This run uses the IHP SG13G2 PDK with a modified .lib file. The gates' delay, capacitance and power values were changed, so the results differ from those of the original IHP SG13G2. The other PDK files (.lef, .gds, wire RC) are unchanged.

[src/rtl/gauss_raster_feeder_if.sv]
// Stream-side bundle of the Gaussian raster feeder: upstream valid/ready input plus the
// line-buffer write port with position tags.
interface gauss_raster_feeder_if #(
    parameter int unsigned DATA_WIDTH = 8,
    parameter int unsigned IMG_WIDTH  = 128,
    parameter int unsigned IMG_HEIGHT = 128,
    parameter int unsigned PAD_ROWS   = 2
);
    localparam int unsigned ColW = (IMG_WIDTH > 1) ? $clog2(IMG_WIDTH) : 1;
    localparam int unsigned RowW = (IMG_HEIGHT + PAD_ROWS > 1) ?
                                   $clog2(IMG_HEIGHT + PAD_ROWS) : 1;

    logic                  s_valid;
    logic                  s_ready;
    logic [DATA_WIDTH-1:0] s_data;
    logic                  m_ready;
    logic                  lb_valid;
    logic [DATA_WIDTH-1:0] lb_data;
    logic [ColW-1:0]       col;
    logic [RowW-1:0]       row;
    logic                  pad_active;

    modport master (
        input  s_valid, s_data, m_ready,
        output s_ready, lb_valid, lb_data, col, row, pad_active
    );

    modport slave (
        output s_valid, s_data, m_ready,
        input  s_ready, lb_valid, lb_data, col, row, pad_active
    );
endinterface

[src/rtl/gauss_raster_feeder.sv]
// Forwards one W x H frame in raster order through a one-entry output register with a skid
// entry behind it, then appends PAD_ROWS rows of zero pixels to flush the window pipeline.
module gauss_raster_feeder #(
    parameter int unsigned DATA_WIDTH = 8,
    parameter int unsigned IMG_WIDTH  = 128,
    parameter int unsigned IMG_HEIGHT = 128,
    parameter int unsigned PAD_ROWS   = 2
) (
    input  logic                  clk,
    input  logic                  rst_n,
    input  logic                  start,
    output logic                  busy,
    output logic                  done,
    gauss_raster_feeder_if.master bus
);
    localparam int unsigned ColW    = (IMG_WIDTH > 1) ? $clog2(IMG_WIDTH) : 1;
    localparam int unsigned RowW    = (IMG_HEIGHT + PAD_ROWS > 1) ?
                                      $clog2(IMG_HEIGHT + PAD_ROWS) : 1;
    localparam int unsigned NumPix  = IMG_WIDTH * IMG_HEIGHT;
    localparam int unsigned NumPad  = PAD_ROWS * IMG_WIDTH;
    localparam int unsigned InCntW  = $clog2(NumPix + 1);
    localparam int unsigned PadCntW = (NumPad > 0) ? $clog2(NumPad + 1) : 1;

    localparam logic [InCntW-1:0]  InLast  = InCntW'(NumPix);
    localparam logic [PadCntW-1:0] PadLast = PadCntW'(NumPad);
    localparam logic [ColW-1:0]    ColLast = ColW'(IMG_WIDTH - 1);
    localparam logic [RowW-1:0]    RowLast = RowW'(IMG_HEIGHT + PAD_ROWS - 1);

    typedef enum logic [1:0] {StIdle, StStream, StFlush, StDrain} state_e;

    state_e                state_q, state_d;
    logic [InCntW-1:0]     in_cnt_q, in_cnt_d;
    logic [PadCntW-1:0]    pad_cnt_q, pad_cnt_d;
    logic                  or_full_q, or_full_d;
    logic [DATA_WIDTH-1:0] or_data_q, or_data_d;
    logic                  or_pad_q, or_pad_d;
    logic                  sk_full_q, sk_full_d;
    logic [DATA_WIDTH-1:0] sk_data_q, sk_data_d;
    logic [ColW-1:0]       col_q, col_d;
    logic [RowW-1:0]       row_q, row_d;
    logic                  s_ready_q, s_ready_d;
    logic                  busy_q, busy_d;
    logic                  done_q, done_d;

    logic accept;
    logic drain;
    logic or_free;

    assign accept  = bus.s_valid && s_ready_q;
    assign drain   = or_full_q && bus.m_ready;
    assign or_free = !or_full_q || drain;

    always_comb begin
        state_d   = state_q;
        in_cnt_d  = in_cnt_q;
        pad_cnt_d = pad_cnt_q;
        or_full_d = or_full_q;
        or_data_d = or_data_q;
        or_pad_d  = or_pad_q;
        sk_full_d = sk_full_q;
        sk_data_d = sk_data_q;
        col_d     = col_q;
        row_d     = row_q;
        done_d    = 1'b0;

        // An emptied OR reads as zero so pad_active never lingers past the last pad.
        if (drain) begin
            or_full_d = 1'b0;
            or_data_d = '0;
            or_pad_d  = 1'b0;
        end

        // Skid entry has priority to keep raster order; s_ready is low while it is full.
        if (or_free) begin
            if (sk_full_q) begin
                or_full_d = 1'b1;
                or_data_d = sk_data_q;
                or_pad_d  = 1'b0;
                sk_full_d = 1'b0;
            end else if (accept) begin
                or_full_d = 1'b1;
                or_data_d = bus.s_data;
                or_pad_d  = 1'b0;
            end else if (state_q == StFlush && pad_cnt_q != PadLast) begin
                or_full_d = 1'b1;
                or_data_d = '0;
                or_pad_d  = 1'b1;
                pad_cnt_d = pad_cnt_q + PadCntW'(1);
            end
        end else if (accept) begin
            sk_full_d = 1'b1;
            sk_data_d = bus.s_data;
        end

        if (accept) begin
            in_cnt_d = in_cnt_q + InCntW'(1);
        end

        if (drain) begin
            if (col_q == ColLast) begin
                col_d = '0;
                row_d = (row_q == RowLast) ? '0 : row_q + RowW'(1);
            end else begin
                col_d = col_q + ColW'(1);
            end
        end

        unique case (state_q)
            StIdle: begin
                // The done cycle is already idle; a start landing on it is dropped.
                if (start && !done_q) begin
                    state_d   = StStream;
                    in_cnt_d  = '0;
                    pad_cnt_d = '0;
                    col_d     = '0;
                    row_d     = '0;
                end
            end
            StStream: begin
                if (in_cnt_d == InLast && !sk_full_d) begin
                    state_d = (PAD_ROWS != 0) ? StFlush : StDrain;
                end
            end
            StFlush: begin
                if (pad_cnt_d == PadLast) begin
                    state_d = StDrain;
                end
            end
            StDrain: begin
                if (!or_full_d) begin
                    state_d = StIdle;
                    done_d  = 1'b1;
                end
            end
            default: state_d = StIdle;
        endcase

        s_ready_d = (state_d == StStream) && !sk_full_d && (in_cnt_d != InLast);
        busy_d    = (state_d != StIdle);
    end

    always_ff @(posedge clk or negedge rst_n) begin
        if (!rst_n) begin
            state_q   <= StIdle;
            in_cnt_q  <= '0;
            pad_cnt_q <= '0;
            or_full_q <= 1'b0;
            or_data_q <= '0;
            or_pad_q  <= 1'b0;
            sk_full_q <= 1'b0;
            sk_data_q <= '0;
            col_q     <= '0;
            row_q     <= '0;
            s_ready_q <= 1'b0;
            busy_q    <= 1'b0;
            done_q    <= 1'b0;
        end else begin
            state_q   <= state_d;
            in_cnt_q  <= in_cnt_d;
            pad_cnt_q <= pad_cnt_d;
            or_full_q <= or_full_d;
            or_data_q <= or_data_d;
            or_pad_q  <= or_pad_d;
            sk_full_q <= sk_full_d;
            sk_data_q <= sk_data_d;
            col_q     <= col_d;
            row_q     <= row_d;
            s_ready_q <= s_ready_d;
            busy_q    <= busy_d;
            done_q    <= done_d;
        end
    end

    assign bus.s_ready    = s_ready_q;
    assign bus.lb_valid   = drain;
    assign bus.lb_data    = or_data_q;
    assign bus.col        = col_q;
    assign bus.row        = row_q;
    assign bus.pad_active = or_pad_q;
    assign busy           = busy_q;
    assign done           = done_q;
endmodule

[src/flat_wrapper.sv]
// flat-port wrapper written by rule: the top's interface ports become plain ports
module gauss_raster_feeder_flat 
#(
    parameter int unsigned DATA_WIDTH = 8,
    parameter int unsigned IMG_WIDTH  = 128,
    parameter int unsigned IMG_HEIGHT = 128,
    parameter int unsigned PAD_ROWS   = 2
)
  (clk, rst_n, start, busy, done, bus_s_valid, bus_s_data, bus_m_ready, bus_s_ready, bus_lb_valid, bus_lb_data, bus_col, bus_row, bus_pad_active);
  gauss_raster_feeder_if #(.DATA_WIDTH(DATA_WIDTH), .IMG_WIDTH(IMG_WIDTH), .IMG_HEIGHT(IMG_HEIGHT), .PAD_ROWS(PAD_ROWS)) bus_i ();
  input  logic clk;
  input  logic rst_n;
  input  logic start;
  output logic busy;
  output logic done;
  input wire logic [$bits(bus_i.s_valid)-1:0] bus_s_valid;
  input wire logic [$bits(bus_i.s_data)-1:0] bus_s_data;
  input wire logic [$bits(bus_i.m_ready)-1:0] bus_m_ready;
  output wire logic [$bits(bus_i.s_ready)-1:0] bus_s_ready;
  output wire logic [$bits(bus_i.lb_valid)-1:0] bus_lb_valid;
  output wire logic [$bits(bus_i.lb_data)-1:0] bus_lb_data;
  output wire logic [$bits(bus_i.col)-1:0] bus_col;
  output wire logic [$bits(bus_i.row)-1:0] bus_row;
  output wire logic [$bits(bus_i.pad_active)-1:0] bus_pad_active;
  assign bus_i.s_valid = bus_s_valid;
  assign bus_i.s_data = bus_s_data;
  assign bus_i.m_ready = bus_m_ready;
  assign bus_s_ready = bus_i.s_ready;
  assign bus_lb_valid = bus_i.lb_valid;
  assign bus_lb_data = bus_i.lb_data;
  assign bus_col = bus_i.col;
  assign bus_row = bus_i.row;
  assign bus_pad_active = bus_i.pad_active;
  gauss_raster_feeder #(.DATA_WIDTH(DATA_WIDTH), .IMG_WIDTH(IMG_WIDTH), .IMG_HEIGHT(IMG_HEIGHT), .PAD_ROWS(PAD_ROWS)) u_core (.clk(clk), .rst_n(rst_n), .start(start), .busy(busy), .done(done), .bus(bus_i));
endmodule
[config.mk]
export PLATFORM = ihp-sg13g2
export DESIGN_NAME = gauss_raster_feeder_flat
export DESIGN_NICKNAME = d
export VERILOG_FILES = /design/src/rtl/gauss_raster_feeder_if.sv /design/src/rtl/gauss_raster_feeder.sv /design/src/flat_wrapper.sv
export SDC_FILE = /design/constraint.sdc
export NUM_CORES = 1
export LEC_CHECK = 0
export ABC_CLOCK_PERIOD_IN_PS = 1460
export BUFFER_PORTS_ARGS = -buffer_cell sg13g2_buf_4
export CAP_MARGIN = 20
export CORE_MARGIN = 22
export CORE_UTILIZATION = 45
export CTS_CLUSTER_SIZE = 7
export DETAILED_ROUTE_END_ITERATION = 8
export LIB_FILES = /design/modified/sg13g2_stdcell_typ_1p20V_25C.lib
export PLACE_DENSITY = 0.77
export SETUP_SLACK_MARGIN = 0.2
export SYNTH_ARGS = -nofsm -noshare
export SYNTH_HDL_FRONTEND = slang
export SYNTH_SLANG_ARGS = --single-unit
export TNS_END_PERCENT = 20
[constraint.sdc]
create_clock -name clk -period 1.46 [get_ports clk]
set_clock_uncertainty 0.05 [all_clocks]
set_input_delay 0.292 -clock clk [delete_from_list [all_inputs] [get_ports clk]]
set_output_delay 0.292 -clock clk [all_outputs]
set_load 0.05 [all_outputs]
[ihp-sg13g2_excerpts/config.mk]
# Some lines of ihp-sg13g2/config.mk
# A value set with ?= is a default, which the design's own settings replace.
export DONT_USE_CELLS += \
sg13g2_lgcp_1 \
sg13g2_sighold \
sg13g2_slgcp_1 \
sg13g2_dfrbp_2
export IO_PLACER_V ?= Metal2
export IO_PLACER_H ?= Metal3
export MIN_ROUTING_LAYER    ?= Metal2
export MAX_ROUTING_LAYER    ?= Metal5
[ihp-sg13g2_excerpts/tech.lef]
# Some lines of ihp-sg13g2/lef/sg13g2_tech.lef
LAYER Metal2
  TYPE ROUTING ;
  DIRECTION VERTICAL ;
  PITCH 0.48 ;
  WIDTH 0.20 ;
END Metal2
LAYER Metal3
  TYPE ROUTING ;
  DIRECTION HORIZONTAL ;
  PITCH 0.42 ;
  WIDTH 0.20 ;
END Metal3
LAYER Metal4
  TYPE ROUTING ;
  DIRECTION VERTICAL ;
  PITCH 0.48 ;
  WIDTH 0.20 ;
END Metal4
LAYER Metal5
  TYPE ROUTING ;
  DIRECTION HORIZONTAL ;
  PITCH 0.42 ;
  WIDTH 0.20 ;
END Metal5
# Some lines of ihp-sg13g2/lef/sg13g2_stdcell.lef
SITE CoreSite
  CLASS CORE ;
  SIZE 0.48 BY 3.78 ;
END CoreSite
[ihp-sg13g2_excerpts/setRC.tcl]
# Some lines of ihp-sg13g2/setRC.tcl
# kohm/um and pF/um, for estimates until the routed wires are extracted.
set_layer_rc -layer Metal2 -resistance 2.53519E-03 -capacitance 1.69121E-04
set_layer_rc -layer Metal3 -resistance 1.54329E-03 -capacitance 1.82832E-04
set_layer_rc -layer Metal4 -resistance 6.31424E-04 -capacitance 1.66454E-04
set_layer_rc -layer Metal5 -resistance 6.84051E-04 -capacitance 8.57431E-05
set_wire_rc -signal -resistance 2.07259E-03 -capacitance 1.73072E-04
set_wire_rc -clock -resistance 2.48603E-03 -capacitance 1.44812E-04
[ihp-sg13g2_excerpts/modified/cells.lib]
/* modified .lib: these are not the original PDK's values */
/* An excerpt, not the whole library; the values are the modified ones that the flow read. Cells:
   for some kinds of gate, the type with the most instances after synthesis of the first run. Some
   cells of the worst setup path after synthesis of the first run are included. Some of that path's
   arcs have their delay table, with only the index points near the path's slews and loads. Where
   several tables fit an arc's edges, the slowest sets its delay; tables that set no delay on this
   path are left out. Further tables are examples, with their first few index points only. Other
   cells, attributes and tables are omitted. */
/* /design/modified/sg13g2_stdcell_typ_1p20V_25C.lib (modified) */
library (sg13g2_stdcell_typ_1p20V_25C) {
  delay_model : table_lookup;
  capacitive_load_unit (1,pf);
  leakage_power_unit : "1pW";
  time_unit : "1ns";
  voltage_unit : "1V";
  nom_voltage : 1.2;
  power_lut_template (POWER_7x7ds1) {
    variable_1 : input_transition_time;
    variable_2 : total_output_net_capacitance;
  }
  lu_table_template (TIMING_DELAY_7x7ds1) {
    variable_1 : input_net_transition;
    variable_2 : total_output_net_capacitance;
  }
  power_lut_template (passive_POWER_7x1ds1) {
    variable_1 : input_transition_time;
  }
  cell (sg13g2_a21o_1) {
    area : 12.7008;
    pin (X) {
      direction : "output";
      function : "((A1*A2)+B1)";
      timing () {
        related_pin : "B1";
        timing_sense : positive_unate;
        timing_type : combinational;
        when : "(A1 * !A2)";
        cell_rise (TIMING_DELAY_7x7ds1) {
          index_1 ("0.0966, 0.174");
          index_2 ("0.001, 0.0234, 0.039");
          values ( \
            "0.109555, 0.195044, 0.249737", \
            "0.136332, 0.224761, 0.279477" \
          );
        }
      }
    }
    pin (A1) {
      direction : "input";
      capacitance : 0.00388614;
    }
    pin (A2) {
      direction : "input";
      capacitance : 0.0040145;
    }
    pin (B1) {
      direction : "input";
      capacitance : 0.00376323;
    }
  }
  cell (sg13g2_a21oi_1) {
    area : 9.072;
    cell_leakage_power : 77.8444;
    pin (Y) {
      direction : "output";
      function : "!((A1*A2)+B1)";
    }
    pin (A1) {
      direction : "input";
      capacitance : 0.00430991;
    }
    pin (A2) {
      direction : "input";
      capacitance : 0.00436077;
    }
    pin (B1) {
      direction : "input";
      capacitance : 0.00411595;
    }
  }
  cell (sg13g2_and2_1) {
    area : 9.072;
    cell_leakage_power : 143.114;
    pin (X) {
      direction : "output";
      function : "(A*B)";
      timing () {
        related_pin : "A";
        timing_sense : positive_unate;
        timing_type : combinational;
        cell_rise (TIMING_DELAY_7x7ds1) {
          index_1 ("0.0186, 0.0966");
          index_2 ("0.001, 0.0234, 0.039");
          values ( \
            "0.0735902, 0.149941, 0.198451", \
            "0.109321, 0.186752, 0.235178" \
          );
        }
      }
    }
    pin (A) {
      direction : "input";
      capacitance : 0.00335618;
    }
    pin (B) {
      direction : "input";
      capacitance : 0.00334768;
    }
  }
  cell (sg13g2_buf_1) {
    area : 7.2576;
    cell_leakage_power : 87.1504;
    pin (X) {
      direction : "output";
      function : "A";
      timing () {
        related_pin : "A";
        timing_sense : positive_unate;
        timing_type : combinational;
        cell_rise (TIMING_DELAY_7x7ds1) {
          index_1 ("0.0186, 0.0966");
          index_2 ("0.001, 0.0234");
          values ( \
            "0.0472159, 0.109549", \
            "0.0788256, 0.141767" \
          );
        }
      }
    }
    pin (A) {
      direction : "input";
      capacitance : 0.00210495;
    }
  }
  cell (sg13g2_dfrbpq_1) {
    area : 48.9888;
    cell_leakage_power : 423.728;
    pin (Q) {
      direction : "output";
      function : "IQ";
      timing () {
        related_pin : "CLK";
        timing_sense : non_unate;
        timing_type : rising_edge;
        cell_rise (TIMING_DELAY_7x7ds1) {
          index_1 ("0.0186, 0.0966, 0.174");
          index_2 ("0.039, 0.0648");
          values ( \
            "0.203951, 0.259291", \
            "0.233413, 0.288477", \
            "0.253077, 0.308132" \
          );
        }
      }
    }
    pin (CLK) {
      direction : "input";
      capacitance : 0.0034898;
      internal_power () {
        rise_power (passive_POWER_7x1ds1) {
          index_1 ("0.0186, 0.0966, 0.174");
          values ( \
            "0.0202156, 0.0195087, 0.019557" \
          );
        }
      }
    }
    pin (D) {
      direction : "input";
      capacitance : 0.00178872;
    }
    pin (RESET_B) {
      direction : "input";
      capacitance : 0.00640919;
    }
    ff (IQ,IQN) {
      clear : "RESET_B'";
      clocked_on : "CLK";
      next_state : "D";
    }
  }
  cell (sg13g2_inv_1) {
    area : 5.4432;
    cell_leakage_power : 56.0728;
    pin (Y) {
      direction : "output";
      function : "!(A)";
      timing () {
        related_pin : "A";
        timing_sense : negative_unate;
        timing_type : combinational;
        cell_rise (TIMING_DELAY_7x7ds1) {
          index_1 ("0.0186, 0.0966, 0.174");
          index_2 ("0.001, 0.0234");
          values ( \
            "0.0226212, 0.0933866", \
            "0.0438167, 0.140117", \
            "0.0544052, 0.177133" \
          );
        }
      }
    }
    pin (A) {
      direction : "input";
      capacitance : 0.00401443;
    }
  }
  cell (sg13g2_mux2_1) {
    area : 18.144;
    cell_leakage_power : 270.973;
    pin (X) {
      direction : "output";
      function : "(!S*A0)+(S*A1)";
      timing () {
        related_pin : "A0";
        timing_sense : positive_unate;
        timing_type : combinational;
        cell_rise (TIMING_DELAY_7x7ds1) {
          index_1 ("0.0186, 0.0966, 0.174");
          index_2 ("0.001, 0.0234");
          values ( \
            "0.112756, 0.213546", \
            "0.163441, 0.264706", \
            "0.197932, 0.300472" \
          );
        }
      }
    }
    pin (A0) {
      direction : "input";
      capacitance : 0.00347569;
    }
    pin (A1) {
      direction : "input";
      capacitance : 0.00360576;
    }
    pin (S) {
      direction : "input";
      capacitance : 0.00631289;
    }
  }
  cell (sg13g2_nand2_1) {
    area : 7.2576;
    cell_leakage_power : 51.9972;
    pin (Y) {
      direction : "output";
      function : "!(A*B)";
    }
    pin (A) {
      direction : "input";
      capacitance : 0.00277049;
    }
    pin (B) {
      direction : "input";
      capacitance : 0.002859;
    }
  }
  cell (sg13g2_nand4_1) {
    area : 10.8864;
    pin (Y) {
      direction : "output";
      function : "!(A*B*C*D)";
      timing () {
        related_pin : "C";
        timing_sense : negative_unate;
        timing_type : combinational;
        cell_fall (TIMING_DELAY_7x7ds1) {
          index_1 ("0.0966, 0.174, 0.3294");
          index_2 ("0.001, 0.0234");
          values ( \
            "0.120566, 0.330167", \
            "0.141177, 0.360145", \
            "0.171623, 0.41399" \
          );
        }
      }
    }
    pin (A) {
      direction : "input";
      capacitance : 0.00275619;
    }
    pin (B) {
      direction : "input";
      capacitance : 0.00288993;
    }
    pin (C) {
      direction : "input";
      capacitance : 0.00290791;
    }
    pin (D) {
      direction : "input";
      capacitance : 0.00287937;
    }
  }
  cell (sg13g2_nor2_1) {
    area : 7.2576;
    cell_leakage_power : 92.8743;
    pin (Y) {
      direction : "output";
      function : "!(A+B)";
      internal_power () {
        related_pin : "B";
        rise_power (POWER_7x7ds1) {
          index_1 ("0.0186, 0.0966");
          index_2 ("0.001, 0.0234, 0.039");
          values ( \
            "0.00330643, 0.00392486, 0.00392857", \
            "0.00318295, 0.00354993, 0.00360251" \
          );
        }
      }
    }
    pin (A) {
      direction : "input";
      capacitance : 0.00322312;
    }
    pin (B) {
      direction : "input";
      capacitance : 0.0030942;
    }
  }
  cell (sg13g2_nor3_1) {
    area : 9.072;
    pin (Y) {
      direction : "output";
      function : "!(A+B+C)";
      timing () {
        related_pin : "C";
        timing_sense : negative_unate;
        timing_type : combinational;
        cell_rise (TIMING_DELAY_7x7ds1) {
          index_1 ("0.0966, 0.174, 0.3294");
          index_2 ("0.001, 0.0234");
          values ( \
            "0.0823258, 0.29388", \
            "0.0992896, 0.325116", \
            "0.123013, 0.386725" \
          );
        }
      }
    }
    pin (A) {
      direction : "input";
      capacitance : 0.00319164;
    }
    pin (B) {
      direction : "input";
      capacitance : 0.0032036;
    }
    pin (C) {
      direction : "input";
      capacitance : 0.00307269;
    }
  }
  cell (sg13g2_nor3_2) {
    area : 16.3296;
    pin (Y) {
      direction : "output";
      function : "!(A+B+C)";
      timing () {
        related_pin : "A";
        timing_sense : negative_unate;
        timing_type : combinational;
        cell_rise (TIMING_DELAY_7x7ds1) {
          index_1 ("0.0966, 0.174, 0.3294, 0.6408");
          index_2 ("0.001, 0.0468");
          values ( \
            "0.0977371, 0.310927", \
            "0.113068, 0.333316", \
            "0.132389, 0.373687", \
            "0.153599, 0.441017" \
          );
        }
      }
    }
    pin (A) {
      direction : "input";
      capacitance : 0.00610527;
    }
    pin (B) {
      direction : "input";
      capacitance : 0.00609691;
    }
    pin (C) {
      direction : "input";
      capacitance : 0.00590616;
    }
  }
  cell (sg13g2_o21ai_1) {
    area : 9.072;
    cell_leakage_power : 75.984;
    pin (Y) {
      direction : "output";
      function : "!((A1+A2)*B1)";
      timing () {
        related_pin : "A1";
        timing_sense : negative_unate;
        timing_type : combinational;
        cell_rise (TIMING_DELAY_7x7ds1) {
          index_1 ("0.0186, 0.0966");
          index_2 ("0.001, 0.0234");
          values ( \
            "0.0634994, 0.212446", \
            "0.0905809, 0.24323" \
          );
        }
      }
    }
    pin (A1) {
      direction : "input";
      capacitance : 0.00465274;
    }
    pin (A2) {
      direction : "input";
      capacitance : 0.00461003;
    }
    pin (B1) {
      direction : "input";
      capacitance : 0.00442929;
    }
  }
  cell (sg13g2_or4_1) {
    area : 14.5152;
    cell_leakage_power : 114.18;
    pin (X) {
      direction : "output";
      function : "(A+B+C+D)";
      timing () {
        related_pin : "A";
        timing_sense : positive_unate;
        timing_type : combinational;
        cell_rise (TIMING_DELAY_7x7ds1) {
          index_1 ("0.0186, 0.0966");
          index_2 ("0.001, 0.0234");
          values ( \
            "0.0722785, 0.146794", \
            "0.118374, 0.192726" \
          );
        }
      }
    }
    pin (A) {
      direction : "input";
      capacitance : 0.00289839;
    }
    pin (B) {
      direction : "input";
      capacitance : 0.00279681;
    }
    pin (C) {
      direction : "input";
      capacitance : 0.00276012;
    }
    pin (D) {
      direction : "input";
      capacitance : 0.00266816;
    }
  }
  cell (sg13g2_xor2_1) {
    area : 14.5152;
    cell_leakage_power : 170.032;
    pin (X) {
      direction : "output";
      function : "(A^B)";
      timing () {
        related_pin : "A";
        timing_sense : non_unate;
        timing_type : combinational;
        cell_rise (TIMING_DELAY_7x7ds1) {
          index_1 ("0.0186, 0.0966, 0.174");
          index_2 ("0.001, 0.0234, 0.039");
          values ( \
            "0.062837, 0.204014, 0.300705", \
            "0.0934534, 0.239431, 0.336437", \
            "0.11219, 0.269244, 0.367062" \
          );
        }
      }
      internal_power () {
        related_pin : "B";
        rise_power (POWER_7x7ds1) {
          index_1 ("0.0186, 0.0966, 0.174");
          index_2 ("0.001, 0.0234");
          values ( \
            "0.0104644, 0.00984779", \
            "0.00943816, 0.00935641", \
            "0.00920895, 0.00924014" \
          );
        }
      }
    }
    pin (A) {
      direction : "input";
      capacitance : 0.00787102;
    }
    pin (B) {
      direction : "input";
      capacitance : 0.00703579;
    }
  }
}
Results with the modified .lib:
Yosys cells after proc, flatten, opt, wreduce, memory -nomap -nowiden:

Index checks and enable logic that the tools add are counted.

* flip-flop bits (word level): 63
* input port bits: 13

* add/sub/neg operators: 4
* equal/unequal tests: 10
* muxes and demuxes: 42
* bitwise operators: 1
* reductions and logical operators: 14

Operators by type and width (count)
* $mux 8: 10
* $mux 9: 6
* $mux 15: 3
* $mux 7: 4
* $add 15x1->15 const B: 1
* $eq 15x15->1 const B: 1
* $ne 15x15->1 const B: 1
* $mux 1: 14
* $add 9x1->9 const B: 1
* $eq 9x9->1 const B: 1
* $ne 9x9->1 const B: 1
* $add 8x1->8 const B: 1
* $eq 8x8->1 const B: 1
* $mux 2: 4
* $pmux 2 s4: 1
* $add 7x1->7 const B: 1
* $eq 7x7->1 const B: 1
* $logic_and 1x1->1: 7
* $eq 2x1->1 const B: 2
* $eq 2x2->1 const B: 2
* $logic_not 1->1: 3
* $logic_not 2->1: 1
* $reduce_and 2->1: 1
* $reduce_bool 2->1: 1
* other kinds (2): 2

Longest topological paths before layout:

Gate-level depths: netlist of the first run.

* depth in word-level cells: 12
* mapped depth: 6
* gate-level depth less buffers: 5

Worst setup path after synthesis of the first run:

OpenSTA, ideal clock, no wires.

* path type: register to register
* from: register u_core.col_q[0] (netlist: u_core.bus.col[0])
* to: register u_core.row_q[6] (netlist: u_core.bus.row[6])
* setup time: 0.092 ns
* data arrival time: 1.262 ns
* data required time: 1.318 ns
* slack: 0.056 ns
* stages on the path, launching flop included: 6
* buffers on the path: 0
* period minus slack after synthesis: 1.404 ns
* path through: dfrbpq_1 -> nand4_1 -> nor3_2 -> nand4_1 -> nor3_1 -> a21o_1

* longest elaborated chain between the ends: 5

Ends and longest elaborated chain
* start, declared: RTL line gauss_raster_feeder.sv:39 `logic [ColW-1:0] col_q, col_d;`
* start signal, assigned: RTL line gauss_raster_feeder.sv:166 `col_q <= col_d;`
* $eq 7x7->1 *: RTL line gauss_raster_feeder.sv:100 `if (col_q == ColLast) begin`
* $mux 8 *: RTL line gauss_raster_feeder.sv:100
* $mux 8 *: RTL line gauss_raster_feeder.sv:99 `if (drain) begin`
* $mux 8: RTL line gauss_raster_feeder.sv:111 `if (start && !done_q) begin`
* $mux 8 *: RTL line gauss_raster_feeder.sv:108 `unique case (state_q)`
* net u_core.row_d[6]: RTL line gauss_raster_feeder.sv:40 `logic [RowW-1:0] row_q, row_d;`
* end signal, assigned: RTL line gauss_raster_feeder.sv:167 `row_q <= row_d;`
* end, declared: RTL line gauss_raster_feeder.sv:40

The timed path passes the listed nets; every way through them passes the cells marked *.
A chain may end at the register's enable or synchronous reset.

Final worst setup path of the first run:

* from: register u_core.s_ready_q (netlist: u_core.bus.s_ready)
* to: register u_core.pad_cnt_q[3]

* longest elaborated chain between the ends: 6

Ends and longest elaborated chain
* start, declared: RTL line gauss_raster_feeder.sv:41 `logic s_ready_q, s_ready_d;`
* start signal, assigned: RTL line gauss_raster_feeder.sv:168 `s_ready_q <= s_ready_d;`
* $logic_and 1x1->1 *: RTL line gauss_raster_feeder.sv:49 `assign accept = bus.s_valid && s_ready_q;`
* $mux 9 *: RTL line gauss_raster_feeder.sv:80 `end else if (accept) begin`
* $mux 9 *: RTL line gauss_raster_feeder.sv:75 `if (sk_full_q) begin`
* $mux 9 *: RTL line gauss_raster_feeder.sv:74 `if (or_free) begin`
* $mux 9: RTL line gauss_raster_feeder.sv:111
* $mux 9 *: RTL line gauss_raster_feeder.sv:108
* net u_core.pad_cnt_d[3]: RTL line gauss_raster_feeder.sv:33 `logic [PadCntW-1:0] pad_cnt_q, pad_cnt_d;`
* end signal, assigned: RTL line gauss_raster_feeder.sv:160 `pad_cnt_q <= pad_cnt_d;`
* end, declared: RTL line gauss_raster_feeder.sv:33

Marked as above.

Use of the excerpt's cells after synthesis of the first run:

Instances and area
* dfrbpq_1: count 63, total area 3086.3 um2
* nor2_1: count 47, total area 341.1 um2
* nand2_1: count 26, total area 188.7 um2
* xor2_1: count 21, total area 304.8 um2
* inv_1: count 16, total area 87.1 um2
* mux2_1: count 15, total area 272.2 um2
* nand4_1: count 15, total area 163.3 um2
* o21ai_1: count 15, total area 136.1 um2
* buf_1: count 11, total area 79.8 um2
* and2_1: count 8, total area 72.6 um2
* nor3_1: count 5, total area 45.4 um2
* a21oi_1: count 4, total area 36.3 um2
* a21o_1: count 3, total area 38.1 um2
* or4_1: count 2, total area 29.0 um2
* nor3_2: count 1, total area 16.3 um2
* types not in the excerpt (12): count 55, total area 642.3 um2
* total: count 307, total area 5539.3 um2

Slew, load and delay along the worst setup path after synthesis of the first run:

OpenSTA, ideal clock, no wires.

* path type: register to register
* launch clock arrival: 0.0000 ns

Arcs
* dfrbpq_1: arc CLK -> Q, edge in and out rise -> rise, slew at the input 0.0000 ns, fanout 4, output load 0.0637 pF, cell delay 0.2500 ns, arrival at the output 0.2500 ns
* nand4_1: arc C -> Y, edge in and out rise -> fall, slew at the input 0.2039 ns, fanout 3, output load 0.0164 pF, cell delay 0.3002 ns, arrival at the output 0.5502 ns
* nor3_2: arc A -> Y, edge in and out fall -> rise, slew at the input 0.2539 ns, fanout 8, output load 0.0278 pF, cell delay 0.2580 ns, arrival at the output 0.8082 ns
* nand4_1: arc C -> Y, edge in and out rise -> fall, slew at the input 0.2252 ns, fanout 2, output load 0.0069 pF, cell delay 0.2108 ns, arrival at the output 1.0190 ns
* nor3_1: arc C -> Y, edge in and out fall -> rise, slew at the input 0.1605 ns, fanout 1, output load 0.0039 pF, cell delay 0.1248 ns, arrival at the output 1.1438 ns
* a21o_1: arc B1 -> X, edge in and out rise -> rise, slew at the input 0.1123 ns, fanout 1, output load 0.0018 pF, cell delay 0.1180 ns, arrival at the output 1.2618 ns

* data arrival time: 1.2618 ns
* data required time: 1.3180 ns
* slack: 0.0562 ns

Results with the modified .lib:
==> qor.txt, run 1 <==
Clock Tree Buf Depth: 2
chip height: 155 µm
ys flop type: dfrbpq_1
setup_tns: 0 ns
hold crit path type: primary input to async pin
via count: 2,445
Startpoint Class: flip-flop
Metal3 routed WL: 4320 µm
H-tree depth: 4
Final Hold Violating Endpoints: 0
Leakage: 0.264 µW
Synth Register Bits: 63
post-synth top area cell: dfrbpq_1
post-synthesis net count: 320
pwr dens: 1260 mW/mm²
Yosys Warn Count: 1
r2r worst-path depth: 6
Synth cell types: 27
sequential share of the synthesized area: 55.7%
Core Area: 0.0121 mm²
Starting Density: 45.8%
CP endpoint kind: flip-flop
fin. max-slew vios: 0
1st-iter DRT viols: 157
Crit Reg-Reg Endpoint: u_core.pad_cnt_q[3]
CP arrival: 1.39 ns
antenna violations before repair: 0
R2R setup slack: 0.23 ns
CTS root buf: buf_4
Port Buf Inserts: 40
vias per cell: 5.92
top post-synthesis cells by area: dfrbpq_1 (56%), nor2_1 (6.2%), xor2_1 (5.5%)
number of global-route vias before repair: 2,437
Num CTS Buffers: 17
top cell type's share of synthesized area: 55.7%
share of cells above drive strength 1: 19.6%
Tmin final: 1.23 ns
Antenna Diode Count: 0
worst setup margin: 0.233 ns
commonest cells in the netlist: dfrbpq_1 (63), nor2_1 (47), nand2_1 (26), xor2_1 (21), inv_1 (16)
Syn Inst Count: 307
hold slack: 0.115 ns
FMAX: 815 MHz
DR WL Metal4: 235 µm
count leader, synth: dfrbpq_1
failing checks: max-fanout violations
max-fanout violation count: 1
Worst-Skew Late Latency: 0.31 ns
largest net degree at the start of global routing: 17
Synth Cell Area: 0.00554 mm²
Chip Width: 155 µm
num ports: 41
worst-margin pin slew: 0.290 ns
RSZ-0062 raised after global routing: true
Synth-to-Final Area Change: 25.2%
peak supply drop: 16,300 µV
die area: 0.0240 mm²
final setup vio count: 0
WL Metal2: 4840 µm
CTS Hold Bufs: 0
worst slack, placed: 0.0467 ns
fin util: 57.3%
Avg Inst Size Synth: 18.0 µm²
worst rel slew slack: 88.4%
router iterations before antenna repair: 4
Crit Path Category: flip-flop to flip-flop
CP required: 1.62 ns
Period Utilization, post-route: 84.1%
Final nets: 413
routed wire length: 9390 µm
Tap Cells: 0
CTS Sinks: 63
CTS tree: built
drc violations: 0
all-layer global routing usage: 5.48%
GRT overflow: 0
antenna-violating nets left: 0
RePlAce Congestion: 0.503
drt wl/cell: 22.7 µm
row cnt: 29
r2r startpoint: u_core.bus.s_ready
maxcap violations: 0
CP max FO: 6
status: complete, but fails checks
post-DP HPWL: 6970 µm
global-route wire length before repair: 14,900 µm
Reg clk slew, reported paths: 0.03 ns
## worst max path at each step
stage | end | startpoint | depth (start not counted)
floorplan | u_core.bus.row[6] | bus_m_ready | 5
global placement | u_core.bus.row[3] | bus_m_ready | 8
detailed placement | u_core.bus.row[3] | bus_m_ready | 8
CTS | u_core.pad_cnt_q[7] | u_core.pad_cnt_q[0] | 5
global route | u_core.pad_cnt_q[3] | u_core.sk_full_q | 6
finish | u_core.pad_cnt_q[3] | u_core.bus.s_ready | 6
## logic make-up after synthesis
kind of cell	after synthesis	share of synthesized area, %
compound gates	24	4.26
xor+xnor	36	9.43
buf+inv	27	3.01
flops	63	55.7
mux	15	4.91
simple gates	142	22.7
## placed cells by master (no fill, tap or decap), types with 2 or more instances in the layout
cell type and instances:
dfrbpq_1 61, nor2_1 47, buf_1 45, buf_4 42, nand2_1 26, xor2_1 21
buf_8 17, inv_1 16, nand4_1 15, o21ai_1 15, xnor2_1 15, mux2_1 15
nand3_1 14, buf_2 13, and2_1 8, nor2b_1 6, nor4_1 5, nand2b_1 4
nor3_1 4, a21o_1 3, a21oi_1 3, nand3b_1 3, or4_1 2, nor4_2 2
a21oi_2 2, nor3_2 2, dfrbpq_2 2
## state kept, by name, indices dropped and copies added, names as in the netlist
| register | flops |
|---|---|
| u_core.in_cnt_q | 15 |
| u_core.pad_cnt_q | 9 |
| u_core.bus.lb_data | 8 |
| u_core.bus.row | 8 |
| u_core.sk_data_q | 8 |
| u_core.bus.col | 7 |
| u_core.state_q | 2 |
| u_core.bus.pad_active | 1 |
| u_core.bus.s_ready | 1 |
| u_core.busy | 1 |
| u_core.done | 1 |
| u_core.or_full_q | 1 |
| u_core.sk_full_q | 1 |
## layer usage
layer | global-route usage [%] | part of all wire (%) | up-vias
Metal3 | 8.93 | 46 | 54
Metal2 | 13.5 | 52 | 1110
Metal4 | 0 | 2.5 | 0
Metal5 | 0 | 0 | -
Metal1 | - | - | 1281
## power breakdown
group / switching (µW) / internal [µW]
clock: 527 / 1240
sequential: 191 / 5220
combinational: 771 / 759
total: 1490 / 7220
## timing repair
action / 4_1_cts / 5_1_grt
gates resized for setup: 0 / 4
setup buffers: 2 / 9
setup endpoints to repair: 4 / 32
pin swaps: 1 / 9
## cell type report
cell class / instances / area, µm²
clock buffers: 32 / 508
fillers: 645 / 5170
inverters: 16 / 87.1
multi-input cells: 217 / 2300
flip-flops and latches: 63 / 3090
repair buffers: 85 / 947
## critical path: stages, from the launching register on
cell and delay, ns:
dfrbpq_1 0.17, a21o_1 0.19, buf_2 0.11, nor2_1 0.20, nand4_1 0.20, xor2_1 0.15
nor2_1 0.07
## through the flow
step	total power (µW)	cell area, µm²	std cells
floorplan	6420	5540	307
detailed placement	6970	6320	370
global route	8940	6930	413
global placement	6930	6320	370
finish	8710	6930	413
CTS	8730	6850	404
Power figures use the tool's default switching activity.
==> inputs of run 2 (changes only) <==
--- a/config.mk
+++ b/config.mk
@@ -5,7 +5,7 @@
 export SDC_FILE = /design/constraint.sdc
 export NUM_CORES = 1
 export LEC_CHECK = 0
-export ABC_CLOCK_PERIOD_IN_PS = 1460
+export ABC_CLOCK_PERIOD_IN_PS = 1150
 export BUFFER_PORTS_ARGS = -buffer_cell sg13g2_buf_4
 export CAP_MARGIN = 20
 export CORE_MARGIN = 22
==> constraint.sdc (replaced) <==
create_clock -name clk -period 1.15 [get_ports clk]
set_clock_uncertainty 0.05 [all_clocks]
set_input_delay 0.23 -clock clk [delete_from_list [all_inputs] [get_ports clk]]
set_output_delay 0.23 -clock clk [all_outputs]
set_load 0.05 [all_outputs]
Results with the modified .lib:
==> run 2 against run 1 <==
Compared with the run above:
- the run ends with max-fanout violations, negative setup slack unresolved
- non-clock buffer count grew 46
- sequential share of layout area fell by 3.9 points
- final area rose by 11%
- die area unchanged
- maximum frequency up 1.2%
- critical path depth up 1
- largest power group unchanged
- highest routed layer unchanged
==> qor.txt, run 2 (synthesis results as in run 1) <==
dpl cells: 409
Final Non-Filler Cells: 454
Antenna Diode Count: 0
most common cell after layout, fill and taps aside: buf_1
via count: 2,583
fin util: 63.4%
1st-iter DRT viols: 124
Crit Reg-Reg Endpoint: u_core.bus.row[4]
Startpoint Class: flip-flop
CP Cell Sequence: nand4_1, buf_2, nor3_2, buf_2, nand4_1, xor2_1, nor2_1
CTS root buf: buf_4
RSZ-0062 raised after global routing: true
Crit Path Category: flip-flop to flip-flop
routed wire length: 10,500 µm
status: complete, but fails checks
Crit path largest cell delay: 0.17 ns
antenna violations before repair: 0
global-route wire length before repair: 16,700 µm
Multi-input gate area: 0.00243 mm²
num ports: 41
Worst-Skew Late Latency: 0.30 ns
failing checks: max-fanout violations, negative setup slack
Leakage: 0.248 µW
FF+latch area: 0.00312 mm²
Int Power: 9500 µW
maxcap violations: 0
Sequential Power Share: 59.8%
Clock Tree Buf Depth: 2
Num CTS Buffers: 17
hold slack: 0.0539 ns
most frequent cells in the layout: buf_1 (52), dfrbpq_1 (43), nor2_1 (40), buf_4 (40)
largest net degree at the start of global routing: 17
pwr dens: 1500 mW/mm²
Core Area: 0.0121 mm²
GRT overflow: 0
Largest Register: u_core.in_cnt_q
CP endpoint kind: flip-flop
Final nets: 459
CP max FO: 4
hold crit path type: primary input to async pin
worst-margin pin slew: 0.193 ns
Bufs and invs on worst path: 2
final setup vio count: 5
Fillers: 599
RePlAce Congestion: 0.494
r2r startpoint: u_core.bus.col[4]
CTS Sinks: 63
CTS tree: built
worst rel slew slack: 92.3%
post-DP HPWL: 7580 µm
all-layer global routing usage: 6.26%
Tmin final: 1.21 ns
Chip Width: 155 µm
drc violations: 0
Net Sw Power: 2000 µW
H-tree depth: 4
CP delay by family, top: simple AND/OR/NAND/NOR gates
Port Buf Inserts: 40
router iterations before antenna repair: 4
max-fanout violation count: 1
chip height: 155 µm
Starting Density: 45.8%
number of global-route vias before repair: 2,707
CP arrival: 1.37 ns
FMAX: 825 MHz
switching part of the total: 17.4%
Comb pwr share: 21.2%
share of cells above drive strength 1: 35.2%
drt wl/cell: 23.2 µm
R2R setup slack: -0.06 ns
vias per cell: 5.69
row cnt: 29
r2r worst-path depth: 7
Final Hold Violating Endpoints: 0
Reg clk slew, reported paths: 0.03 ns
peak supply drop: 20,800 µV
Period Utilization, post-route: 105%
Critical Path Slowest Stage Cell: nand4_1
Synth-to-Final Area Change: 38.6%
antenna-violating nets left: 0
die area: 0.0240 mm²
Clk network pwr share: 19.0%
Tap Cells: 0
fin. max-slew vios: 0
CP required: 1.31 ns
top flop regs: u_core.in_cnt_q x15, u_core.pad_cnt_q x9
max reg flops: 15
worst setup margin: -0.0624 ns
==> run 2: cell types whose count changed in the layout (fill, tap and decap cells not counted), moves of 4 or more <==
cell	delta
buf_8	+16
nor4_2	+4
nand2_1	-8
nor2_1	-7
nor2_2	+7
buf_1	+7
dfrbpq_1	-18
nand2_2	+8
buf_2	+20
nor4_1	-4
dfrbpq_2	+18
==> run 2: per-layer routing <==
| layer | global-route usage, % | vias up | wire, µm |
|---|---|---|---|
| Metal1 | - | 1363 | - |
| Metal2 | 16.0 | 1187 | 5780 |
| Metal3 | 9.82 | 33 | 4520 |
| Metal4 | 0 | 0 | 223 |
| Metal5 | 0 | - | 0 |
==> run 2: area by class of cell <==
class / instances / area share (%)
inverter: 16 / 1.13
clock buffer: 27 / 6.15
sequential: 63 / 40.7
timing repair buffer: 131 / 20.4
multi-input combinational: 217 / 31.7
==> run 2: worst max-delay path by stage <==
stage	startpoint	endpoint	slack [ns]	cells past startpoint
floorplan	u_core.bus.col[1]	u_core.bus.row[6]	-0.14	5
global placement	bus_m_ready	u_core.bus.row[6]	-0.13	7
detailed placement	bus_m_ready	u_core.bus.row[6]	-0.16	7
CTS	u_core.bus.col[3]	u_core.bus.row[4]	-0.03	7
global route	u_core.bus.col[4]	u_core.bus.row[4]	-0.15	7
finish	u_core.bus.col[4]	u_core.bus.row[4]	-0.06	7
==> run 2: timing repair <==
action / in CTS / in global routing
setup buffers: 10 / 8
setup endpoints to repair: 65 / 71
pin swaps: 72 / 62
gates resized for setup: 58 / 24
hold buffers: 0 / 0
==> run 2: through the flow <==
stage | cell area, µm² | setup WS [ns] | total power [µW] | TNS, ns
finish | 7670 | -0.0624 | 11500 | -0.159
global route | 7670 | -0.146 | 11800 | -1.03
CTS | 7520 | -0.0297 | 11500 | -0.0367
detailed placement | 6720 | -0.162 | 9050 | -3.11
global placement | 6720 | -0.132 | 8990 | -2.18
floorplan | 5590 | -0.142 | 8200 | -0.442
==> run 2: worst reg2reg max path, stage delays in order, from the launching register on <==
cell and delay (ns):
dfrbpq_2 0.15, nand4_1 0.17, buf_2 0.12, nor3_2 0.15, buf_2 0.12, nand4_1 0.14, xor2_1 0.14, nor2_1 0.07
==> run 2: power by group through the flow <==
stage          logic, µW  registers, µW  clock network [µW]
2_1_floorplan        988           7220                   0
3_3_place_gp        2110           6880                   0
3_5_place_dp        2140           6900                   0
4_1_cts             2360           6870                2230
5_1_grt             2570           6910                2330
6_report            2440           6880                2180
==> inputs of run 3 (changes only) <==
--- a/config.mk
+++ b/config.mk
@@ -5,7 +5,6 @@
 export SDC_FILE = /design/constraint.sdc
 export NUM_CORES = 1
 export LEC_CHECK = 0
-export ABC_CLOCK_PERIOD_IN_PS = 1150
 export BUFFER_PORTS_ARGS = -buffer_cell sg13g2_buf_4
 export CAP_MARGIN = 20
 export CORE_MARGIN = 22
@@ -13,7 +12,7 @@
 export CTS_CLUSTER_SIZE = 7
 export DETAILED_ROUTE_END_ITERATION = 8
 export LIB_FILES = /design/modified/sg13g2_stdcell_typ_1p20V_25C.lib
-export PLACE_DENSITY = 0.77
+export PLACE_DENSITY = 0.67
 export SETUP_SLACK_MARGIN = 0.2
 export SYNTH_ARGS = -nofsm -noshare
 export SYNTH_HDL_FRONTEND = slang
Results with the modified .lib:
==> run 3 against run 2 <==
Compared with the run above:
- the flow still finishes with violations (max-fanout violations, negative setup slack)
- clock power barely moved
- sequential cell count did not move
- first-iteration DRC count fell by 9.7%
- die area did not move
- non-clock buffer count rose by 16
- count of clock-buffer cells in the layout did not move
- setup slack improved by 0.059 ns
- worst hold slack improved by 0.026 ns
- sequential power fell by 0.6%
- critical path depth fell by 1
- register-to-register slack improved by 0.06 ns
- wire length fell by 1.8%
- critical path type unchanged
- largest power group unchanged
==> qor.txt, run 3 (synthesis results as in run 1) <==
Final Hold Violating Endpoints: 0
Overall Power: 11,500 µW
top flop regs: u_core.in_cnt_q x15, u_core.pad_cnt_q x9
Reg clk slew, reported paths: 0.03 ns
failing checks: max-fanout violations, negative setup slack
R2R setup slack: -0.003 ns
FMAX: 867 MHz
Sequential Power Share: 59.2%
RePlAce Congestion: 0.483
fin. max-slew vios: 0
share of cells above drive strength 1: 29.4%
largest net degree at the start of global routing: 17
CP endpoint kind: flip-flop
routed wire length: 10,300 µm
Port Buf Inserts: 40
Comb pwr share: 21.9%
Final Cell Area: 0.00775 mm²
crit path from: u_core.bus.col[2]
final setup vio count: 1
worst slack, placed: -0.161 ns
hold slack: 0.0802 ns
global-route wire length before repair: 16,500 µm
Startpoint Class: flip-flop
Int Power: 9560 µW
Num CTS Buffers: 17
CTS Sinks: 63
Crit Path Category: flip-flop to flip-flop
Worst-Skew Late Latency: 0.30 ns
number of global-route vias before repair: 2,740
Critical Path Slowest Stage Cell: nor3_2
max-fanout violation count: 1
CP Cell Sequence: nand4_1, nor3_2, buf_2, nand3_1, xor2_1, nor2_1
CP arrival: 1.31 ns
Crit path largest cell delay: 0.21 ns
Core Area: 0.0121 mm²
Clk network pwr share: 18.9%
drt wl/cell: 22.0 µm
Largest Register: u_core.in_cnt_q
1st-iter DRT viols: 112
post-DP HPWL: 7390 µm
pwr dens: 1490 mW/mm²
CTS Hold Bufs: 0
Synth-to-Final Area Change: 39.8%
worst-margin pin slew: 0.261 ns
r2r startpoint: u_core.bus.col[2]
Tap Cells: 0
Crit Reg-Reg Endpoint: u_core.bus.row[3]
peak supply drop: 20,000 µV
H-tree depth: 4
antenna-violating nets left: 0
Chip Width: 155 µm
RSZ-0062 raised after global routing: true
GRT overflow: 0
row cnt: 29
num ports: 41
router iterations before antenna repair: 4
CTS root buf: buf_4
drc violations: 0
Tmin final: 1.15 ns
Net Sw Power: 1990 µW
CP required: 1.31 ns
worst rel slew slack: 89.6%
chip height: 155 µm
max reg flops: 15
status: complete, but fails checks
worst setup margin: -0.00315 ns
maxcap violations: 0
CP max FO: 5
fin util: 64.0%
hold crit path type: primary input to async pin
die area: 0.0240 mm²
Fillers: 610
via count: 2,612
switching part of the total: 17.2%
all-layer global routing usage: 6.05%
Starting Density: 45.8%
Final nets: 475
Antenna Diode Count: 0
area of placed instances: 0.00680 mm²
Clock Tree Buf Depth: 2
CTS tree: built
most frequent cells in the layout: buf_1 (77), dfrbpq_1 (51), nor2_1 (41)
vias per cell: 5.56
most common cell after layout, fill and taps aside: buf_1
Period Utilization, post-route: 100%
antenna violations before repair: 0
r2r worst-path depth: 6
Leakage: 0.242 µW
==> run 3: changes by cell type in the layout (fill, tap and decap cells not counted), moves of 8 or more <==
cell	previous run	this run
buf_1	52	77
dfrbpq_2	20	12
dfrbpq_1	43	51
buf_2	33	25
==> run 3: worst max-delay path by stage <==
| stage | endpoint | slack, ns | depth (start not counted) |
|---|---|---|---|
| 2_1_floorplan | u_core.bus.row[6] | -0.14 | 5 |
| 3_3_place_gp | u_core.bus.row[6] | -0.13 | 7 |
| 3_5_place_dp | u_core.bus.row[3] | -0.16 | 8 |
| 4_1_cts | u_core.bus.row[3] | 0.02 | 7 |
| 5_1_grt | u_core.bus.row[7] | -0.11 | 7 |
| 6_report | u_core.bus.row[3] | -0.003 | 6 |
==> run 3: timing repair <==
| item | 4_1_cts | 5_1_grt |
|---|---|---|
| hold endpoints to repair | 0 | 0 |
| setup buffers | 14 | 9 |
| setup endpoints to repair | 67 | 75 |
| cloned | 0 | 0 |
| pin swaps | 16 | 38 |
| gates resized for setup | 15 | 47 |
==> run 3: metrics by stage <==
step | instances | setup TNS (ns)
floorplan | 307 | -0.442
global placement | 420 | -2.48
detailed placement | 420 | -3.48
CTS | 461 | 0
global route | 470 | -0.782
finish | 470 | -0.00315
==> run 3: area by class of cell <==
cell class | instances | area [µm²] | share of cell area [%]
multi-input combinational | 217 | 2400 | 31.0
clock buffer | 27 | 472 | 6.09
sequential | 63 | 3110 | 40.1
timing repair buffer | 147 | 1680 | 21.7
inverter | 16 | 87.1 | 1.12
==> run 3: routing by layer <==
layer / GRT usage (%) / share of wire (%) / wire length, µm
Metal2: 15.4 / 55 / 5700
Metal3: 9.53 / 42 / 4350
Metal4: 0 / 2.5 / 263
Metal5: 0 / 0.087 / 9
==> run 3: power by group through the flow <==
| stage | logic [µW] | registers [µW] | clock network, µW |
|---|---|---|---|
| 2_1_floorplan | 988 | 7220 | 0 |
| 3_3_place_gp | 2160 | 6860 | 0 |
| 3_5_place_dp | 2180 | 6870 | 0 |
| 4_1_cts | 2260 | 6830 | 2210 |
| 5_1_grt | 2680 | 6880 | 2310 |
| 6_report | 2530 | 6840 | 2180 |
==> run 3: worst max-delay path: cells and delay by family, from the launching register on <==
family,cells,cell delay [ns]
buffers and inverters,1,0.14
AND/OR/NAND/NOR,4,0.59
XOR/XNOR,1,0.14
flip-flops,1,0.15
